This design was run with a modified .lib file in place of the original IHP SG13G2 PDK's. Gate delays, capacitances and power were changed (see the excerpt below), so these are not the results of the original IHP SG13G2. The PDK's .lef, .gds and wire RC files are unchanged.

[config.mk]
export PLATFORM = ihp-sg13g2
export DESIGN_NAME = weight_loader
export DESIGN_NICKNAME = d
export VERILOG_FILES = /design/src/rtl/weight_loader.sv
export SDC_FILE = /design/constraint.sdc
export NUM_CORES = 1
export LEC_CHECK = 0
export BUFFER_PORTS_ARGS = -buffer_cell sg13g2_buf_2
export CORE_UTILIZATION = 50
export DETAILED_ROUTE_END_ITERATION = 10
export GPL_ROUTABILITY_DRIVEN = 0
export LIB_FILES = /design/modified/sg13g2_stdcell_typ_1p20V_25C.lib
export PLACE_DENSITY_LB_ADDON = 0.2
export SLEW_MARGIN = 20
export SYNTH_ARGS = -nofsm -noshare
export SYNTH_HDL_FRONTEND = slang
export SYNTH_SLANG_ARGS = --single-unit
[constraint.sdc]
create_clock -name clk -period 2.1 [get_ports clk]
set_input_delay 0.42 -clock clk [delete_from_list [all_inputs] [get_ports clk]]
set_output_delay 0.42 -clock clk [all_outputs]
set_load 0.02 [all_outputs]
[src/rtl/weight_loader.sv]
// ============================================================================
// Module   : weight_loader
// Purpose  : Streams weight bytes into the 16-entry weight memory at addresses
//            0..count-1, keeps a mod-2^DATA_W checksum and pulses done/error.
// Revision : 1.0 - initial release
// ============================================================================
`default_nettype none

module weight_loader #(
  parameter int DATA_W = 8,
  parameter int ADDR_W = 4,
  parameter int DEPTH  = 16
) (
  input  logic              clk,
  input  logic              rst_n,
  input  logic              start,
  input  logic [ADDR_W:0]   count,
  input  logic              abort,
  input  logic [DATA_W-1:0] s_data,
  input  logic              s_valid,
  output logic              s_ready,
  output logic [DATA_W-1:0] mem_data,
  output logic [ADDR_W-1:0] mem_addr,
  output logic              mem_wr,
  output logic              busy,
  output logic              done,
  output logic              error,
  output logic [DATA_W-1:0] checksum
);

  typedef enum logic [1:0] {
    IDLE   = 2'd0,
    LOAD   = 2'd1,
    FINISH = 2'd2
  } state_t;

  localparam logic [ADDR_W:0] MAX_COUNT = (ADDR_W + 1)'(DEPTH);

  state_t              state, state_nx;
  logic [ADDR_W-1:0]   index, index_nx;
  logic [ADDR_W-1:0]   last_idx, last_idx_nx;
  // tail: the final write is on the memory port this cycle; LOAD is draining
  logic                tail, tail_nx;

  logic [DATA_W-1:0]   mem_data_nx;
  logic [ADDR_W-1:0]   mem_addr_nx;
  logic                mem_wr_nx;
  logic                done_nx;
  logic                error_nx;
  logic [DATA_W-1:0]   checksum_nx;
  logic                busy_nx;
  logic                s_ready_nx;

  logic                count_ok;
  logic                xfer;

  assign count_ok = (count != '0) && (count <= MAX_COUNT);
  assign xfer     = s_valid & s_ready;

  always_comb begin
    state_nx    = state;
    index_nx    = index;
    last_idx_nx = last_idx;
    tail_nx     = tail;
    mem_data_nx = mem_data;
    mem_addr_nx = mem_addr;
    mem_wr_nx   = 1'b0;
    done_nx     = 1'b0;
    error_nx    = 1'b0;
    checksum_nx = checksum;

    case (state)
      IDLE: begin
        if (start) begin
          if (count_ok) begin
            state_nx    = LOAD;
            // count == DEPTH wraps cleanly to the all-ones index
            last_idx_nx = count[ADDR_W-1:0] - ADDR_W'(1);
            index_nx    = '0;
            tail_nx     = 1'b0;
            checksum_nx = '0;
          end else begin
            error_nx    = 1'b1;
          end
        end
      end

      LOAD: begin
        if (xfer) begin
          mem_wr_nx   = 1'b1;
          mem_data_nx = s_data;
          mem_addr_nx = index;
          checksum_nx = checksum + s_data;
          if (index == last_idx) begin
            tail_nx  = 1'b1;
          end else begin
            index_nx = index + ADDR_W'(1);
          end
        end

        if (abort) begin
          state_nx = IDLE;
          tail_nx  = 1'b0;
        end else if (tail) begin
          // the last write was captured by the memory at this edge
          state_nx = FINISH;
          done_nx  = 1'b1;
          tail_nx  = 1'b0;
        end
      end

      FINISH: begin
        state_nx = IDLE;
      end

      default: begin
        state_nx = IDLE;
        tail_nx  = 1'b0;
      end
    endcase

    busy_nx    = (state_nx != IDLE);
    s_ready_nx = (state_nx == LOAD) && !tail_nx;
  end

  always_ff @(posedge clk or negedge rst_n) begin
    if (!rst_n) begin
      state    <= IDLE;
      index    <= '0;
      last_idx <= '0;
      tail     <= 1'b0;
      mem_data <= '0;
      mem_addr <= '0;
      mem_wr   <= 1'b0;
      done     <= 1'b0;
      error    <= 1'b0;
      checksum <= '0;
      busy     <= 1'b0;
      s_ready  <= 1'b0;
    end else begin
      state    <= state_nx;
      index    <= index_nx;
      last_idx <= last_idx_nx;
      tail     <= tail_nx;
      mem_data <= mem_data_nx;
      mem_addr <= mem_addr_nx;
      mem_wr   <= mem_wr_nx;
      done     <= done_nx;
      error    <= error_nx;
      checksum <= checksum_nx;
      busy     <= busy_nx;
      s_ready  <= s_ready_nx;
    end
  end

endmodule

`default_nettype wire
[ihp-sg13g2_excerpts/config.mk]
# From ihp-sg13g2/config.mk (excerpt)
# The design's config.mk overrides what is set with ?=.
export DONT_USE_CELLS += \
sg13g2_lgcp_1 \
sg13g2_sighold \
sg13g2_slgcp_1 \
sg13g2_dfrbp_2
export MIN_ROUTING_LAYER    ?= Metal2
export MAX_ROUTING_LAYER    ?= Metal5
[ihp-sg13g2_excerpts/tech.lef]
# From ihp-sg13g2/lef/sg13g2_tech.lef (excerpt)
LAYER Metal1
  TYPE ROUTING ;
  DIRECTION HORIZONTAL ;
  PITCH 0.42 ;
  WIDTH 0.16 ;
END Metal1
LAYER Metal2
  TYPE ROUTING ;
  DIRECTION VERTICAL ;
  PITCH 0.48 ;
  WIDTH 0.20 ;
END Metal2
LAYER Metal3
  TYPE ROUTING ;
  DIRECTION HORIZONTAL ;
  PITCH 0.42 ;
  WIDTH 0.20 ;
END Metal3
LAYER Metal4
  TYPE ROUTING ;
  DIRECTION VERTICAL ;
  PITCH 0.48 ;
  WIDTH 0.20 ;
END Metal4
LAYER Metal5
  TYPE ROUTING ;
  DIRECTION HORIZONTAL ;
  PITCH 0.42 ;
  WIDTH 0.20 ;
END Metal5
# From ihp-sg13g2/lef/sg13g2_stdcell.lef (excerpt)
SITE CoreSite
  CLASS CORE ;
  SIZE 0.48 BY 3.78 ;
END CoreSite
[ihp-sg13g2_excerpts/setRC.tcl]
# From ihp-sg13g2/setRC.tcl (excerpt)
# Resistance in kohm and capacitance in pF, per um of wire. Final timing uses extracted values instead.
set_layer_rc -layer Metal2 -resistance 2.53519E-03 -capacitance 1.69121E-04
set_layer_rc -layer Metal3 -resistance 1.54329E-03 -capacitance 1.82832E-04
set_layer_rc -layer Metal4 -resistance 6.31424E-04 -capacitance 1.66454E-04
set_layer_rc -layer Metal5 -resistance 6.84051E-04 -capacitance 8.57431E-05
set_wire_rc -signal -resistance 2.07259E-03 -capacitance 1.73072E-04
set_wire_rc -clock -resistance 2.48603E-03 -capacitance 1.44812E-04
[ihp-sg13g2_excerpts/modified/cells.lib]
/* Modified .lib (not the original IHP SG13G2 values) */
/* Excerpt of the modified library that the flow read. Cells: for some kinds of gate, the type with
   the most total area after synthesis (run 1). Some cells of the worst setup path after synthesis
   (run 1) are included. Some of that path's arcs have their delay table, with only the index points
   near the path's slews and loads. Of an arc's conditions, only those that set its delay on the
   path are kept. Further tables are examples, with their first few index points only. Other cells,
   attributes and tables are omitted. */
/* /design/modified/sg13g2_stdcell_typ_1p20V_25C.lib (modified) */
library (sg13g2_stdcell_typ_1p20V_25C) {
  delay_model : table_lookup;
  capacitive_load_unit (1,pf);
  leakage_power_unit : "1pW";
  time_unit : "1ns";
  voltage_unit : "1V";
  input_threshold_pct_fall : 50;
  input_threshold_pct_rise : 50;
  nom_voltage : 1.2;
  output_threshold_pct_fall : 50;
  output_threshold_pct_rise : 50;
  slew_lower_threshold_pct_fall : 20;
  slew_lower_threshold_pct_rise : 20;
  slew_upper_threshold_pct_fall : 80;
  slew_upper_threshold_pct_rise : 80;
  power_lut_template (POWER_7x7ds1) {
    variable_1 : input_transition_time;
    variable_2 : total_output_net_capacitance;
  }
  lu_table_template (TIMING_DELAY_7x7ds1) {
    variable_1 : input_net_transition;
    variable_2 : total_output_net_capacitance;
  }
  power_lut_template (passive_POWER_7x1ds1) {
    variable_1 : input_transition_time;
  }
  cell (sg13g2_a221oi_1) {
    area : 14.5152;
    cell_leakage_power : 202.056;
    pin (Y) {
      direction : "output";
      function : "!((A1*A2)+(B1*B2)+C1)";
      timing () {
        related_pin : "B1";
        timing_sense : negative_unate;
        timing_type : combinational;
        when : "(A1 * !A2 * B2 * !C1)";
        cell_fall (TIMING_DELAY_7x7ds1) {
          index_1 ("0.0186, 0.0966, 0.174");
          index_2 ("0.001, 0.0234");
          values ( \
            "0.0406718, 0.125083", \
            "0.0687393, 0.162752", \
            "0.0866058, 0.195996" \
          );
        }
      }
    }
    pin (A1) {
      direction : "input";
      capacitance : 0.00210625;
      rise_capacitance : 0.00208829;
      fall_capacitance : 0.00212421;
    }
    pin (A2) {
      direction : "input";
      capacitance : 0.00213175;
      rise_capacitance : 0.00216604;
      fall_capacitance : 0.00209747;
    }
    pin (B1) {
      direction : "input";
      capacitance : 0.00207642;
      rise_capacitance : 0.00207051;
      fall_capacitance : 0.00208232;
    }
    pin (B2) {
      direction : "input";
      capacitance : 0.00214462;
      rise_capacitance : 0.00219053;
      fall_capacitance : 0.00209872;
    }
    pin (C1) {
      direction : "input";
      capacitance : 0.00202769;
      rise_capacitance : 0.00208269;
      fall_capacitance : 0.00197269;
    }
  }
  cell (sg13g2_and2_1) {
    area : 9.072;
    cell_leakage_power : 163.756;
    pin (X) {
      direction : "output";
      function : "(A*B)";
      timing () {
        related_pin : "A";
        timing_sense : positive_unate;
        timing_type : combinational;
        cell_rise (TIMING_DELAY_7x7ds1) {
          index_1 ("0.0186, 0.0966");
          index_2 ("0.001, 0.0234, 0.039");
          values ( \
            "0.0901646, 0.183712, 0.243148", \
            "0.133943, 0.228813, 0.288146" \
          );
        }
      }
    }
    pin (A) {
      direction : "input";
      capacitance : 0.00177979;
      rise_capacitance : 0.00178106;
      fall_capacitance : 0.00177852;
    }
    pin (B) {
      direction : "input";
      capacitance : 0.00177528;
      rise_capacitance : 0.00181265;
      fall_capacitance : 0.00173792;
    }
  }
  cell (sg13g2_buf_4) {
    area : 14.5152;
    cell_leakage_power : 280.004;
    pin (X) {
      direction : "output";
      function : "A";
      timing () {
        related_pin : "A";
        timing_sense : positive_unate;
        timing_type : combinational;
        cell_rise (TIMING_DELAY_7x7ds1) {
          index_1 ("0.0186, 0.0966, 0.174");
          index_2 ("0.001, 0.0936");
          values ( \
            "0.0885784, 0.18309", \
            "0.140703, 0.236693", \
            "0.177586, 0.276668" \
          );
        }
      }
    }
    pin (A) {
      direction : "input";
      capacitance : 0.00270257;
      rise_capacitance : 0.00281722;
      fall_capacitance : 0.00258793;
    }
  }
  cell (sg13g2_dfrbpq_1) {
    area : 48.9888;
    cell_leakage_power : 464.57;
    pin (Q) {
      direction : "output";
      function : "IQ";
      timing () {
        related_pin : "CLK";
        timing_sense : non_unate;
        timing_type : rising_edge;
        cell_rise (TIMING_DELAY_7x7ds1) {
          index_1 ("0.0186, 0.0966");
          index_2 ("0.0234, 0.039");
          values ( \
            "0.356705, 0.426444", \
            "0.41812, 0.488046" \
          );
        }
      }
    }
    pin (CLK) {
      direction : "input";
      capacitance : 0.00199417;
      rise_capacitance : 0.00213793;
      fall_capacitance : 0.00182645;
      internal_power () {
        rise_power (passive_POWER_7x1ds1) {
          index_1 ("0.0186, 0.0966");
          values ( \
            "0.0160179, 0.0154577" \
          );
        }
      }
    }
    pin (D) {
      direction : "input";
      capacitance : 0.00102213;
      rise_capacitance : 0.00101486;
      fall_capacitance : 0.0010294;
    }
    pin (RESET_B) {
      direction : "input";
      capacitance : 0.0036624;
      rise_capacitance : 0.00366954;
      fall_capacitance : 0.00365643;
    }
    ff (IQ,IQN) {
      clear : "RESET_B'";
      clocked_on : "CLK";
      next_state : "D";
    }
  }
  cell (sg13g2_inv_1) {
    area : 5.4432;
    cell_leakage_power : 82.5342;
    pin (Y) {
      direction : "output";
      function : "!(A)";
      timing () {
        related_pin : "A";
        timing_sense : negative_unate;
        timing_type : combinational;
        cell_rise (TIMING_DELAY_7x7ds1) {
          index_1 ("0.0186, 0.0966, 0.174");
          index_2 ("0.001, 0.0234");
          values ( \
            "0.0277623, 0.114611", \
            "0.0537751, 0.171962", \
            "0.0667701, 0.217391" \
          );
        }
      }
    }
    pin (A) {
      direction : "input";
      capacitance : 0.00197854;
      rise_capacitance : 0.00201425;
      fall_capacitance : 0.00194284;
    }
  }
  cell (sg13g2_mux2_1) {
    area : 18.144;
    cell_leakage_power : 268.51;
    pin (X) {
      direction : "output";
      function : "(!S*A0)+(S*A1)";
      timing () {
        related_pin : "S";
        timing_sense : negative_unate;
        timing_type : combinational;
        when : "(A0 * !A1)";
        cell_fall (TIMING_DELAY_7x7ds1) {
          index_1 ("0.0966, 0.174, 0.3294");
          index_2 ("0.001, 0.0234, 0.039");
          values ( \
            "0.178872, 0.247517, 0.285216", \
            "0.200997, 0.269519, 0.307373", \
            "0.232733, 0.301354, 0.339103" \
          );
        }
      }
      internal_power () {
        related_pin : "S";
        rise_power (POWER_7x7ds1) {
          index_1 ("0.0186, 0.0966, 0.174");
          index_2 ("0.001, 0.0234, 0.039");
          values ( \
            "0.0130705, 0.0136186, 0.0136582", \
            "0.012939, 0.0134593, 0.0135434", \
            "0.0128941, 0.0133124, 0.0134011" \
          );
        }
      }
    }
    pin (A0) {
      direction : "input";
      capacitance : 0.00255811;
      rise_capacitance : 0.00259717;
      fall_capacitance : 0.00251903;
    }
    pin (A1) {
      direction : "input";
      capacitance : 0.00265384;
      rise_capacitance : 0.00269275;
      fall_capacitance : 0.00261493;
    }
    pin (S) {
      direction : "input";
      capacitance : 0.00464629;
      rise_capacitance : 0.00468886;
      fall_capacitance : 0.00460371;
    }
  }
  cell (sg13g2_nand2_1) {
    area : 7.2576;
    cell_leakage_power : 86.9328;
    pin (Y) {
      direction : "output";
      function : "!(A*B)";
      internal_power () {
        related_pin : "B";
        rise_power (POWER_7x7ds1) {
          index_1 ("0.0186, 0.0966");
          index_2 ("0.001, 0.0234, 0.039");
          values ( \
            "0.00214833, 0.00231082, 0.00228364", \
            "0.00198032, 0.00216089, 0.00216662" \
          );
        }
      }
    }
    pin (A) {
      direction : "input";
      capacitance : 0.0023376;
      rise_capacitance : 0.00237139;
      fall_capacitance : 0.00230382;
    }
    pin (B) {
      direction : "input";
      capacitance : 0.00241228;
      rise_capacitance : 0.00250778;
      fall_capacitance : 0.00231676;
    }
  }
  cell (sg13g2_nand3_1) {
    area : 9.072;
    pin (Y) {
      direction : "output";
      function : "!(A*B*C)";
      timing () {
        related_pin : "C";
        timing_sense : negative_unate;
        timing_type : combinational;
        cell_fall (TIMING_DELAY_7x7ds1) {
          index_1 ("0.174, 0.3294, 0.6408");
          index_2 ("0.001, 0.0234, 0.039");
          values ( \
            "0.0928968, 0.23267, 0.320703", \
            "0.114622, 0.274749, 0.367853", \
            "0.142968, 0.344444, 0.448659" \
          );
        }
      }
    }
    pin (A) {
      direction : "input";
      capacitance : 0.00233261;
      rise_capacitance : 0.00236175;
      fall_capacitance : 0.00230348;
    }
    pin (B) {
      direction : "input";
      capacitance : 0.00243769;
      rise_capacitance : 0.00252308;
      fall_capacitance : 0.0023523;
    }
    pin (C) {
      direction : "input";
      capacitance : 0.00241313;
      rise_capacitance : 0.0025112;
      fall_capacitance : 0.00231505;
    }
  }
  cell (sg13g2_nor2b_1) {
    area : 9.072;
    cell_leakage_power : 203.202;
    pin (Y) {
      direction : "output";
      function : "!(A+!B_N)";
    }
    pin (A) {
      direction : "input";
      capacitance : 0.00289425;
      rise_capacitance : 0.00296741;
      fall_capacitance : 0.00282108;
    }
    pin (B_N) {
      direction : "input";
      capacitance : 0.00224327;
      rise_capacitance : 0.00227317;
      fall_capacitance : 0.00221338;
    }
  }
  cell (sg13g2_nor4_2) {
    area : 21.7728;
    pin (Y) {
      direction : "output";
      function : "!(A+B+C+D)";
      timing () {
        related_pin : "A";
        timing_sense : negative_unate;
        timing_type : combinational;
        cell_rise (TIMING_DELAY_7x7ds1) {
          index_1 ("0.0966, 0.174");
          index_2 ("0.001, 0.0468");
          values ( \
            "0.174925, 0.527514", \
            "0.196242, 0.552517" \
          );
        }
      }
    }
    pin (A) {
      direction : "input";
      capacitance : 0.00570129;
      rise_capacitance : 0.00563543;
      fall_capacitance : 0.00576715;
    }
    pin (B) {
      direction : "input";
      capacitance : 0.00565999;
      rise_capacitance : 0.00564281;
      fall_capacitance : 0.00567715;
    }
    pin (C) {
      direction : "input";
      capacitance : 0.00561534;
      rise_capacitance : 0.00564315;
      fall_capacitance : 0.00558753;
    }
    pin (D) {
      direction : "input";
      capacitance : 0.00547863;
      rise_capacitance : 0.00566149;
      fall_capacitance : 0.00529577;
    }
  }
  cell (sg13g2_o21ai_1) {
    area : 9.072;
    cell_leakage_power : 177.296;
    pin (Y) {
      direction : "output";
      function : "!((A1+A2)*B1)";
      timing () {
        related_pin : "A1";
        timing_sense : negative_unate;
        timing_type : combinational;
        cell_rise (TIMING_DELAY_7x7ds1) {
          index_1 ("0.0186, 0.0966");
          index_2 ("0.001, 0.0234");
          values ( \
            "0.108952, 0.364512", \
            "0.155418, 0.417332" \
          );
        }
      }
    }
    pin (A1) {
      direction : "input";
      capacitance : 0.00323669;
      rise_capacitance : 0.00332561;
      fall_capacitance : 0.00314776;
    }
    pin (A2) {
      direction : "input";
      capacitance : 0.00320698;
      rise_capacitance : 0.00338644;
      fall_capacitance : 0.00302751;
    }
    pin (B1) {
      direction : "input";
      capacitance : 0.00308124;
      rise_capacitance : 0.00316764;
      fall_capacitance : 0.00299485;
    }
  }
  cell (sg13g2_or2_1) {
    area : 9.072;
    cell_leakage_power : 187.279;
    pin (X) {
      direction : "output";
      function : "(A+B)";
      timing () {
        related_pin : "A";
        timing_sense : positive_unate;
        timing_type : combinational;
        cell_rise (TIMING_DELAY_7x7ds1) {
          index_1 ("0.174, 0.3294");
          index_2 ("0.001, 0.0234");
          values ( \
            "0.165671, 0.260658", \
            "0.214585, 0.312246" \
          );
        }
      }
    }
    pin (A) {
      direction : "input";
      capacitance : 0.00209844;
      rise_capacitance : 0.00209041;
      fall_capacitance : 0.00210646;
    }
    pin (B) {
      direction : "input";
      capacitance : 0.00195255;
      rise_capacitance : 0.00199662;
      fall_capacitance : 0.00190848;
    }
  }
  cell (sg13g2_xnor2_1) {
    area : 14.5152;
    cell_leakage_power : 297.994;
    pin (Y) {
      direction : "output";
      function : "!(A^B)";
      timing () {
        related_pin : "A";
        timing_sense : non_unate;
        timing_type : combinational;
        cell_rise (TIMING_DELAY_7x7ds1) {
          index_1 ("0.0186, 0.0966, 0.174");
          index_2 ("0.001, 0.0234");
          values ( \
            "0.0511323, 0.17523", \
            "0.0770215, 0.205468", \
            "0.0931044, 0.231585" \
          );
        }
      }
    }
    pin (A) {
      direction : "input";
      capacitance : 0.00562179;
      rise_capacitance : 0.00565498;
      fall_capacitance : 0.0055886;
    }
    pin (B) {
      direction : "input";
      capacitance : 0.00508831;
      rise_capacitance : 0.00510961;
      fall_capacitance : 0.00506701;
    }
  }
}
Results with the modified .lib:
Word level (Yosys, flattened, before mapping)
Index checks and enable logic that the tools add are counted. Widths: inputs -> output; s select.

Output and inout bits: 25. Register bits: 36. Memory bits (read-only): 0. Bits in writable memories: 0. Memories kept: 0. Logic and storage cells: 65. Bits of input ports: 18. Bits in latches: 0.

Multiplexer cells: 29. Bitwise operators: 1. Multipliers: 0. Equal/unequal tests: 8. Magnitude comparators: 1. Shift operators: 0. $add $sub $neg: 3. Reduce and logical (&&, ||, !) cells: 11. Divide/modulo/power cells: 0.

Operators by type and width (count): $mux 8 (3); $mux 4 (4); $pmux 8 s2 (1); $mux 1 (14); $add 8x8->8 (1); $mux 2 (4); $ne 2x2->1 const B (4); $pmux 4 s2 (1); $le 5x5->1 const B (1); $reduce_and 5->1 (1); $reduce_bool 5->1 (1); $add 4x1->4 const B (1); $eq 2x1->1 const B (2); $eq 4x4->1 (1); $pmux 2 s2 (1); $reduce_and 4->1 (1); $reduce_bool 2->1 (2); $sub 4x1->4 const B (1); $pmux 1 s3 (1); $reduce_and 3->1 (1); $eq 2x2->1 const B (1); $logic_and 1x1->1 (2); $logic_not 2->1 (1); $reduce_and 2->1 (1); 2 further kinds (2).

Depth between registers and ports, before layout
Gate-level depths: netlist (run 1).

Word-level depth: 8. Depth in mapped cells: 8.

Worst setup path after synthesis (run 1)
No wires, ideal clock.

Path kind: register to register. Start: register checksum[0]. End: register checksum[7]. Cell stages (with the launch flop): 8. Arrival: 1.361 ns. Period minus slack after synthesis: 1.554 ns. Setup slack: 0.546 ns. Path through: dfrbpq_1 -> nand3_1 -> a221oi_1 -> or2_1 -> a221oi_1 -> nor4_2 -> mux2_1 -> nand4_1.

Cells in the longest elaborated chain, start to end: 3.

Ends and longest elaborated chain: start, declared (RTL line 28) `output logic [DATA_W-1:0] checksum`; start signal, assigned (RTL line 150) `checksum <= checksum_nx;`; $add 8x8->8 (RTL line 93) `checksum_nx = checksum + s_data;`; $mux 8 (RTL line 89) `if (xfer) begin`; $pmux 8 s2 (RTL line 72) `case (state)`.

No other way between the ends. The select of a mux whose other input is x is not followed. A chain may end at the register's enable or synchronous reset.

Worst setup path in the final report (run 1)
Start: register state[0]. End: register checksum[7].

Cells in the longest elaborated chain, start to end: 3. Elaborated cells on any way between the ends: 8. Classes of those cells: eq/ne (4); mux (1); reduce/logical (3).

Ends and longest elaborated chain: start, declared (RTL line 39) `state_t state, state_nx;`; start signal, assigned (RTL line 141) `state <= state_nx;`; $eq 2x1->1 / $logic_not 2->1 (equally long branches) (RTL line 72); $ne 2x2->1 (no source line) / $reduce_bool 2->1 (equally long branches); $reduce_and 4->1 (no source line).

Several ways; a longest one is shown, not always the timed one.

Cells and area after synthesis (run 1), for the excerpt's cell types
Instances and area: dfrbpq_1 (count 35, area of all instances 1714.6 sq um); mux2_1 (count 11, area of all instances 199.6 sq um); nand2_1 (count 25, area of all instances 181.4 sq um); o21ai_1 (count 20, area of all instances 181.4 sq um); xnor2_1 (count 8, area of all instances 116.1 sq um); a221oi_1 (count 5, area of all instances 72.6 sq um); and2_1 (count 8, area of all instances 72.6 sq um); nor2b_1 (count 8, area of all instances 72.6 sq um); nand3_1 (count 5, area of all instances 45.4 sq um); or2_1 (count 5, area of all instances 45.4 sq um); buf_4 (count 3, area of all instances 43.5 sq um); inv_1 (count 8, area of all instances 43.5 sq um); nor4_2 (count 1, area of all instances 21.8 sq um); other types (16) (count 49, area of all instances 520.7 sq um); total (count 191, area of all instances 3331.2 sq um).

Slew, load and delay along the worst setup path after synthesis (run 1)
No wires, ideal clock.

Path kind: register to register. Launch clock arrival: 0.0000 ns.

Arcs: dfrbpq_1 (timing arc CLK->Q, edges rise->rise, slew at the input 0.0000 ns, output load 0.0337 pF, arc delay 0.3881 ns, output arrival 0.3881 ns); nand3_1 (timing arc C->Y, edges rise->fall, slew at the input 0.2325 ns, output load 0.0040 pF, arc delay 0.1211 ns, output arrival 0.5092 ns); a221oi_1 (timing arc B1->Y, edges fall->rise, slew at the input 0.0838 ns, output load 0.0105 pF, arc delay 0.1817 ns, output arrival 0.6910 ns); or2_1 (timing arc A->X, edges rise->rise, slew at the input 0.1779 ns, output load 0.0021 pF, arc delay 0.1714 ns, output arrival 0.8624 ns); a221oi_1 (timing arc B1->Y, edges rise->fall, slew at the input 0.0361 ns, output load 0.0058 pF, arc delay 0.0654 ns, output arrival 0.9278 ns); nor4_2 (timing arc A->Y, edges fall->rise, slew at the input 0.0971 ns, output load 0.0047 pF, arc delay 0.2035 ns, output arrival 1.1313 ns); mux2_1 (timing arc S->X, edges rise->fall, slew at the input 0.1388 ns, output load 0.0024 pF, arc delay 0.1951 ns, output arrival 1.3264 ns); nand4_1 (timing arc B->Y, edges fall->rise, slew at the input 0.0357 ns, output load 0.0010 pF, arc delay 0.0349 ns, output arrival 1.3613 ns).

Arrival: 1.3613 ns. Data required time: 1.9068 ns. Setup slack: 0.5455 ns.

Results with the modified .lib:
==> flow_summary_export.csv, run 1 <==
group,metric,value,unit
timing,slew_headroom,88.6,%
timing,finalCritPeriodShare,86.8,%
synthesis,syn_nets,209,
setup_path,cp_max_fo,8,
routing,wire_per_inst,23.3,µm
setup_path,cp-startpoint,"state[0]$_DFF_PN0_",
cts,postCtsResizedCells,0,
cts,numCtsBuffers,9,
synthesis,synthTopCellsByArea,"dfrbpq_1 (51%), mux2_1 (6.0%), nand2_1 (5.4%)",
setup_path,start_kind,"flip-flop",
setup_path,end_kind,"flip-flop",
floorplanning,num_rows,21,
synthesis,ys.flop_type,"dfrbpq_1",
routing,top_layer,"Metal5",
power_and_ir_drop,ir_drop,0.00500,V
grt,grt_pass1_wl,9610,µm
cts,clock_latency,0.27,ns
routing,metal3_length,2580,µm
cts,clk_pin_slew_worst_paths,0.05,ns
cells_and_area,multi_input_area,1510,µm²
setup_path,required,2.19,ns
synthesis,syn_inst,191,
timing,setup_tns,0,ns
worst_hold_path,min-delay-start,"abort",
worst_hold_path,min-delay-path-class,"in -> reg",
floorplanning,die_y,117,µm
synthesis,netlist_area,3330,µm²
cells_and_area,syn2layout_area_growth,16.6,%
cts,cts_tree,"done",
cells_and_area,fillerInstances,348,
grt,overflow,0,
synthesis,synth-seq-cells,35,
setup_path,crit_arrival,1.91,ns
floorplanning,initial_core_util,51.7,%
timing,finalMaxSlewViolations,0,
grt,grt_max_degree,9,
timing,rsz0062_at_grt,"false",
synthesis,synth_top_area_cell,"dfrbpq_1",
timing,fanout_violations,0,
cts,cts_sinks,35,
cells_and_area,register_area,1710,µm²
routing,vias,1488,
cells_and_area,nets,267,
routing,viasPerCell,5.90,
cts,root_buffer,"buf_4",
synthesis,synth_common_cells,"dfrbpq_1 (35), nand2_1 (25), o21ai_1 (20), mux2_1 (11), nor2_1 (9)",
grt,grt_pass1_vias,1545,
routing,dr_wl_metal4,165,µm
job,drv_cap,0,
synthesis,yosysSeqAreaShare,51.5,%
timing,tightest_slew,0.287,ns
synthesis,syn_area_per_cell,17.4,µm²
cts,hold_buffers,0,
setup_path,max_stage_delay,0.34,ns
synthesis,synth_cell_type_count,29,
floorplanning,die_area,13600,µm²
power_and_ir_drop,p_leak,217,nW
routing,firstDrtPassIters,4,
routing,antenna_left,0,
cells_and_area,drive_above_1_share,22.6,%
power_and_ir_drop,power.density,595,nW/µm²
grt,track_usage,6.46,%
placement,portBuffers,42,
timing,fin_crit,1.82,ns
timing,fmax,549,MHz
placement,dp_hpwl,4560,µm
timing,hold_slack,0.413,ns
cts,cts_setup_buffers,0,
grt,antenna_found_initial,0,
timing,clock_skew,0.00835,ns
synthesis,synth_top_area_share,51.5,%
timing,final-setup-viol-count,0,
floorplanning,ios,43,
cts,cts_buffer_depth,2,
setup_path,cp_slowest_cell,"dfrbpq_1",
setup_path,critPathKind,"reg -> reg",
routing,totalWireLength,5870,µm
setup_path,crit_path_frequent_cell,"nand4_1",
timing,hold_viol_final,0,
floorplanning,nWellTaps,0,
synthesis,yosysWarnings,1,
floorplanning,core,6440,µm²
routing,drtIter0Drc,66,
routing,wl_metal2,3120,µm
synthesis,synth_most_common_cell,"dfrbpq_1",
cells_and_area,antenna_cells,0,
routing,drc,0,
cts,h-tree-depth,3,
outcome,outcome,"complete, no violations",
setup_path,crit_chain,"nor2b_1 -> nand3_1 -> inv_1 -> buf_1 -> nand4_1 -> mux2_1 -> nand4_1",
setup_path,r2r-start,"state[0]$_DFF_PN0_",
floorplanning,fp.dieW,117,µm
[final timing paths]
check                      slack [ns]                 endpoint  cells after the start
setup / recovery                 0.28  checksum[7]$_DFFE_PN0P_                      7
hold / removal                   0.41       state[1]$_DFF_PN0_                      3
setup reg to reg                 0.28  checksum[7]$_DFFE_PN0P_                      7
hold reg to reg                  0.44  mem_data[6]$_DFFE_PN0P_                      2
max in group asynchronous        1.13  checksum[5]$_DFFE_PN0P_                      3
min in group asynchronous        0.44           tail$_DFF_PN0_                      1
[logic make-up after synthesis]
kind of cell | Yosys count | synth area share, %
AND/OR/NAND/NOR | 82 | 22.2
flip-flops | 35 | 51.5
AO/OA/AOI/OAI | 34 | 10.5
XOR/XNOR | 15 | 6.54
buffers and inverters | 14 | 3.27
multiplexers | 11 | 5.99
[critical path, delay by kind of cell (launching register included)]
family | cells | cell delay (ns)
AND/OR/NAND/NOR | 4 | 0.63
buffers and inverters | 2 | 0.53
flip-flops | 1 | 0.34
multiplexers | 1 | 0.14
[flip-flops by register name, summed over array words and instances, names as in the netlist]
name      count
tail          1
s_ready       1
state         2
error         1
last_idx      4
index         4
mem_addr      4
checksum      8
mem_wr        1
busy          1
mem_data      8
[where the power goes]
group | switching (mW) | internal (mW)
Clock | 0.133 | 0.144
Sequential | 0.0603 | 1.59
Combinational | 0.199 | 0.185
Total | 0.393 | 1.92
[layout make-up]
| cell class | count | share of cell area (%) |
|---|---|---|
| Clock buffer | 9 | 3.36 |
| Clock inverter | 5 | 0.701 |
| Timing Repair Buffer | 53 | 11.9 |
| Multi-Input combinational cell | 142 | 38.8 |
| Inverter | 8 | 1.12 |
| Sequential cell | 35 | 44.1 |
[cells in the final DEF (no fill, tap or decap)]
master,Yosys,final
buf_2,0,42
dfrbpq_1,35,35
nand2_1,25,25
o21ai_1,20,20
inv_1,8,13
mux2_1,11,11
buf_1,3,11
nor2_1,9,9
buf_4,3,9
nor2b_1,8,8
xnor2_1,8,8
and2_1,8,8
xor2_1,7,7
nand3_1,5,5
nor3_1,5,5
a21oi_1,5,5
a221oi_1,5,5
or2_1,5,5
nand2b_1,3,3
nand3b_1,3,3
nand4_1,3,3
nor3_2,2,2
nor4_1,2,2
a21o_1,2,2
nand2_2,1,1
a22oi_1,1,1
a21oi_2,1,1
and3_1,1,1
or3_2,1,1
nor4_2,1,1
[per-layer routing]
metal,vias to the layer above,track usage (%)
Metal1,800,-
Metal5,-,0
Metal3,35,9.74
Metal2,650,17.1
Metal4,3,0
[through the flow]
step	cells	power, mW	utilization (%)	instance area [µm²]	setup WS, ns
global placement	238	2.05	57.9	3730	0.288
detailed placement	238	2.06	57.9	3730	0.298
CTS	252	2.33	60.3	3880	0.280
finish	252	2.31	60.3	3880	0.278
global route	252	2.40	60.3	3880	0.0520
floorplan	191	1.91	-	3330	0.546
No activity file was read; power rests on OpenSTA's default activity.
==> run 2: changes to the inputs <==
PLACE_DENSITY = 0.79   (was not set)
PLACE_DENSITY_LB_ADDON = not set   (was 0.2)
SLEW_MARGIN = not set   (was 20)
Results with the modified .lib:
==> flow_summary_export.csv, run 2 (same netlist as run 1, synthesis figures left out) <==
group,metric,value,unit
cts,numCtsBuffers,9,
placement,dp_hpwl,4470,µm
cts,postCtsResizedCells,0,
cells_and_area,fillerInstances,336,
routing,drtIter0Drc,52,
cts,h-tree-depth,3,
power_and_ir_drop,netSwitchingPower,0.391,mW
grt,grt_pass1_vias,1536,
timing,finalMaxSlewViolations,0,
routing,drc,0,
setup_path,critPathKind,"reg -> reg",
routing,wire_per_inst,22.7,µm
setup_path,reg2reg_to,"s_ready$_DFF_PN0_",
cells_and_area,final_common_cell,"buf_2",
floorplanning,num_rows,21,
timing,layout_setup_ws,0.427,ns
cts,cts_sinks,35,
cts,root_buffer,"buf_4",
timing,fanout_violations,0,
floorplanning,fp.dieW,117,µm
timing,fmax,598,MHz
power_and_ir_drop,ir_drop,0.0109,V
floorplanning,die_area,13600,µm²
cells_and_area,register_area,1710,µm²
routing,firstDrtPassIters,4,
worst_hold_path,min-delay-start,"abort",
cts,clock_latency,0.27,ns
power_and_ir_drop,p_leak,218,nW
cells_and_area,multi_input_area,1510,µm²
timing,final-setup-viol-count,0,
placement,pre_cts_ws,0.345,ns
routing,wl_metal2,3050,µm
cells_and_area,nets,270,
cts,cts_tree,"done",
job,drv_cap,0,
placement,portBuffers,42,
cells_and_area,mostFrequentLayoutCells,"buf_2 (42), dfrbpq_1 (35), nand2_1 (25), o21ai_1 (20), buf_1 (14)",
power_and_ir_drop,comb_power_share,16.8,%
setup_path,r2r_slack,0.43,ns
worst_hold_path,hold_end,"state[1]$_DFF_PN0_",
setup_path,end_kind,"flip-flop",
cts,hold_buffers,0,
worst_hold_path,min-delay-path-class,"in -> reg",
timing,setup_tns,0,ns
floorplanning,die_y,117,µm
floorplanning,initial_core_util,51.7,%
timing,rsz0062_at_grt,"false",
cells_and_area,drive_above_1_share,22.4,%
floorplanning,core,6440,µm²
grt,antenna_found_initial,0,
floorplanning,nWellTaps,0,
routing,metal3_length,2620,µm
timing,fin_crit,1.67,ns
timing,clock_skew,0.00549,ns
floorplanning,ios,43,
setup_path,r2r-start,"state[0]$_DFF_PN0_",
power_and_ir_drop,intPower,1.92,mW
grt,grt_pass1_wl,9470,µm
grt,overflow,0,
timing,tightest_slew,0.306,ns
power_and_ir_drop,clkPwrFrac,11.7,%
grt,grt_max_degree,9,
worst_hold_path,min_path_cells,3,
setup_path,required,2.19,ns
power_and_ir_drop,power_switching_share,16.9,%
cells_and_area,antenna_cells,0,
cts,cts_buffer_depth,2,
setup_path,start_kind,"flip-flop",
power_and_ir_drop,seq_power_share,71.4,%
routing,totalWireLength,5780,µm
cts,cts_setup_buffers,0,
setup_path,crit_arrival,1.76,ns
cells_and_area,largest_registers,"checksum: 8 flops, mem_data: 8 flops",
routing,viasPerCell,5.76,
timing,finalCritPeriodShare,79.7,%
setup_path,rr_worst_depth,7,
power_and_ir_drop,power.density,592,nW/µm²
timing,slew_headroom,87.8,%
routing,dr_wl_metal4,112,µm
grt,track_usage,6.31,%
timing,hold_viol_final,0,
cells_and_area,syn2layout_area_growth,17.3,%
setup_path,cp_max_fo,8,
cts,clk_pin_slew_worst_paths,0.05,ns
outcome,outcome,"complete, no violations",
routing,antenna_left,0,
routing,vias,1469,
run 2: changes by cell type in the layout (fill, tap and decap cells not counted):
cell / previous run / this run
buf_1: 11 / 14
run 2: worst max-delay path: stages (launching register included):
cell	delay, ns
dfrbpq_1	0.34
nor2b_1	0.21
nand3_1	0.11
buf_1	0.19
buf_1	0.25
nor3_1	0.15
a22oi_1	0.10
and2_1	0.14
run 2: power groups by stage:
stage	Sequential [mW]	Clock (mW)	Combinational (mW)
2_1_floorplan	1.72	0	0.190
3_3_place_gp	1.66	0	0.383
3_5_place_dp	1.67	0	0.389
4_1_cts	1.65	0.280	0.392
5_1_grt	1.67	0.311	0.425
6_report	1.65	0.271	0.389
run 2: worst max path at each step:
stage | slack, ns | cells after the start | endpoint | from
after detailed placement | 0.35 | 7 | checksum[0]$_DFFE_PN0P_ | count[1]
after CTS | 0.41 | 7 | s_ready$_DFF_PN0_ | state[0]$_DFF_PN0_
after floorplan | 0.55 | 7 | checksum[7]$_DFFE_PN0P_ | checksum[0]$_DFFE_PN0P_
after global placement | 0.38 | 8 | checksum[7]$_DFFE_PN0P_ | s_data[0]
after global routing | 0.25 | 7 | s_ready$_DFF_PN0_ | state[0]$_DFF_PN0_
final | 0.43 | 7 | s_ready$_DFF_PN0_ | state[0]$_DFF_PN0_
run 2: stage by stage:
step                std cells  power (mW)  util (%)  hold WS [ns]  instance area [µm²]
finish                    255        2.31      60.7         0.401                 3910
global route              255        2.40      60.7         0.381                 3910
global placement          241        2.05      58.2         0.416                 3750
detailed placement        241        2.06      58.2         0.430                 3750
CTS                       255        2.32      60.7         0.396                 3910
floorplan                 191        1.91         -         0.418                 3330
run 2: area by class of cell:
cell class | instances | area share (%)
flip-flops and latches | 35 | 43.9
multi-input cells | 142 | 38.6
clock buffers | 9 | 3.34
inverters | 8 | 1.11
clock inverters | 5 | 0.697
repair buffers | 56 | 12.4
run 2: metal layers:
layer / GRT usage (%) / part of all wire [%]
Metal2: 16.2 / 53
Metal5: 0 / 0
Metal4: 0.105 / 1.9
Metal3: 9.77 / 45
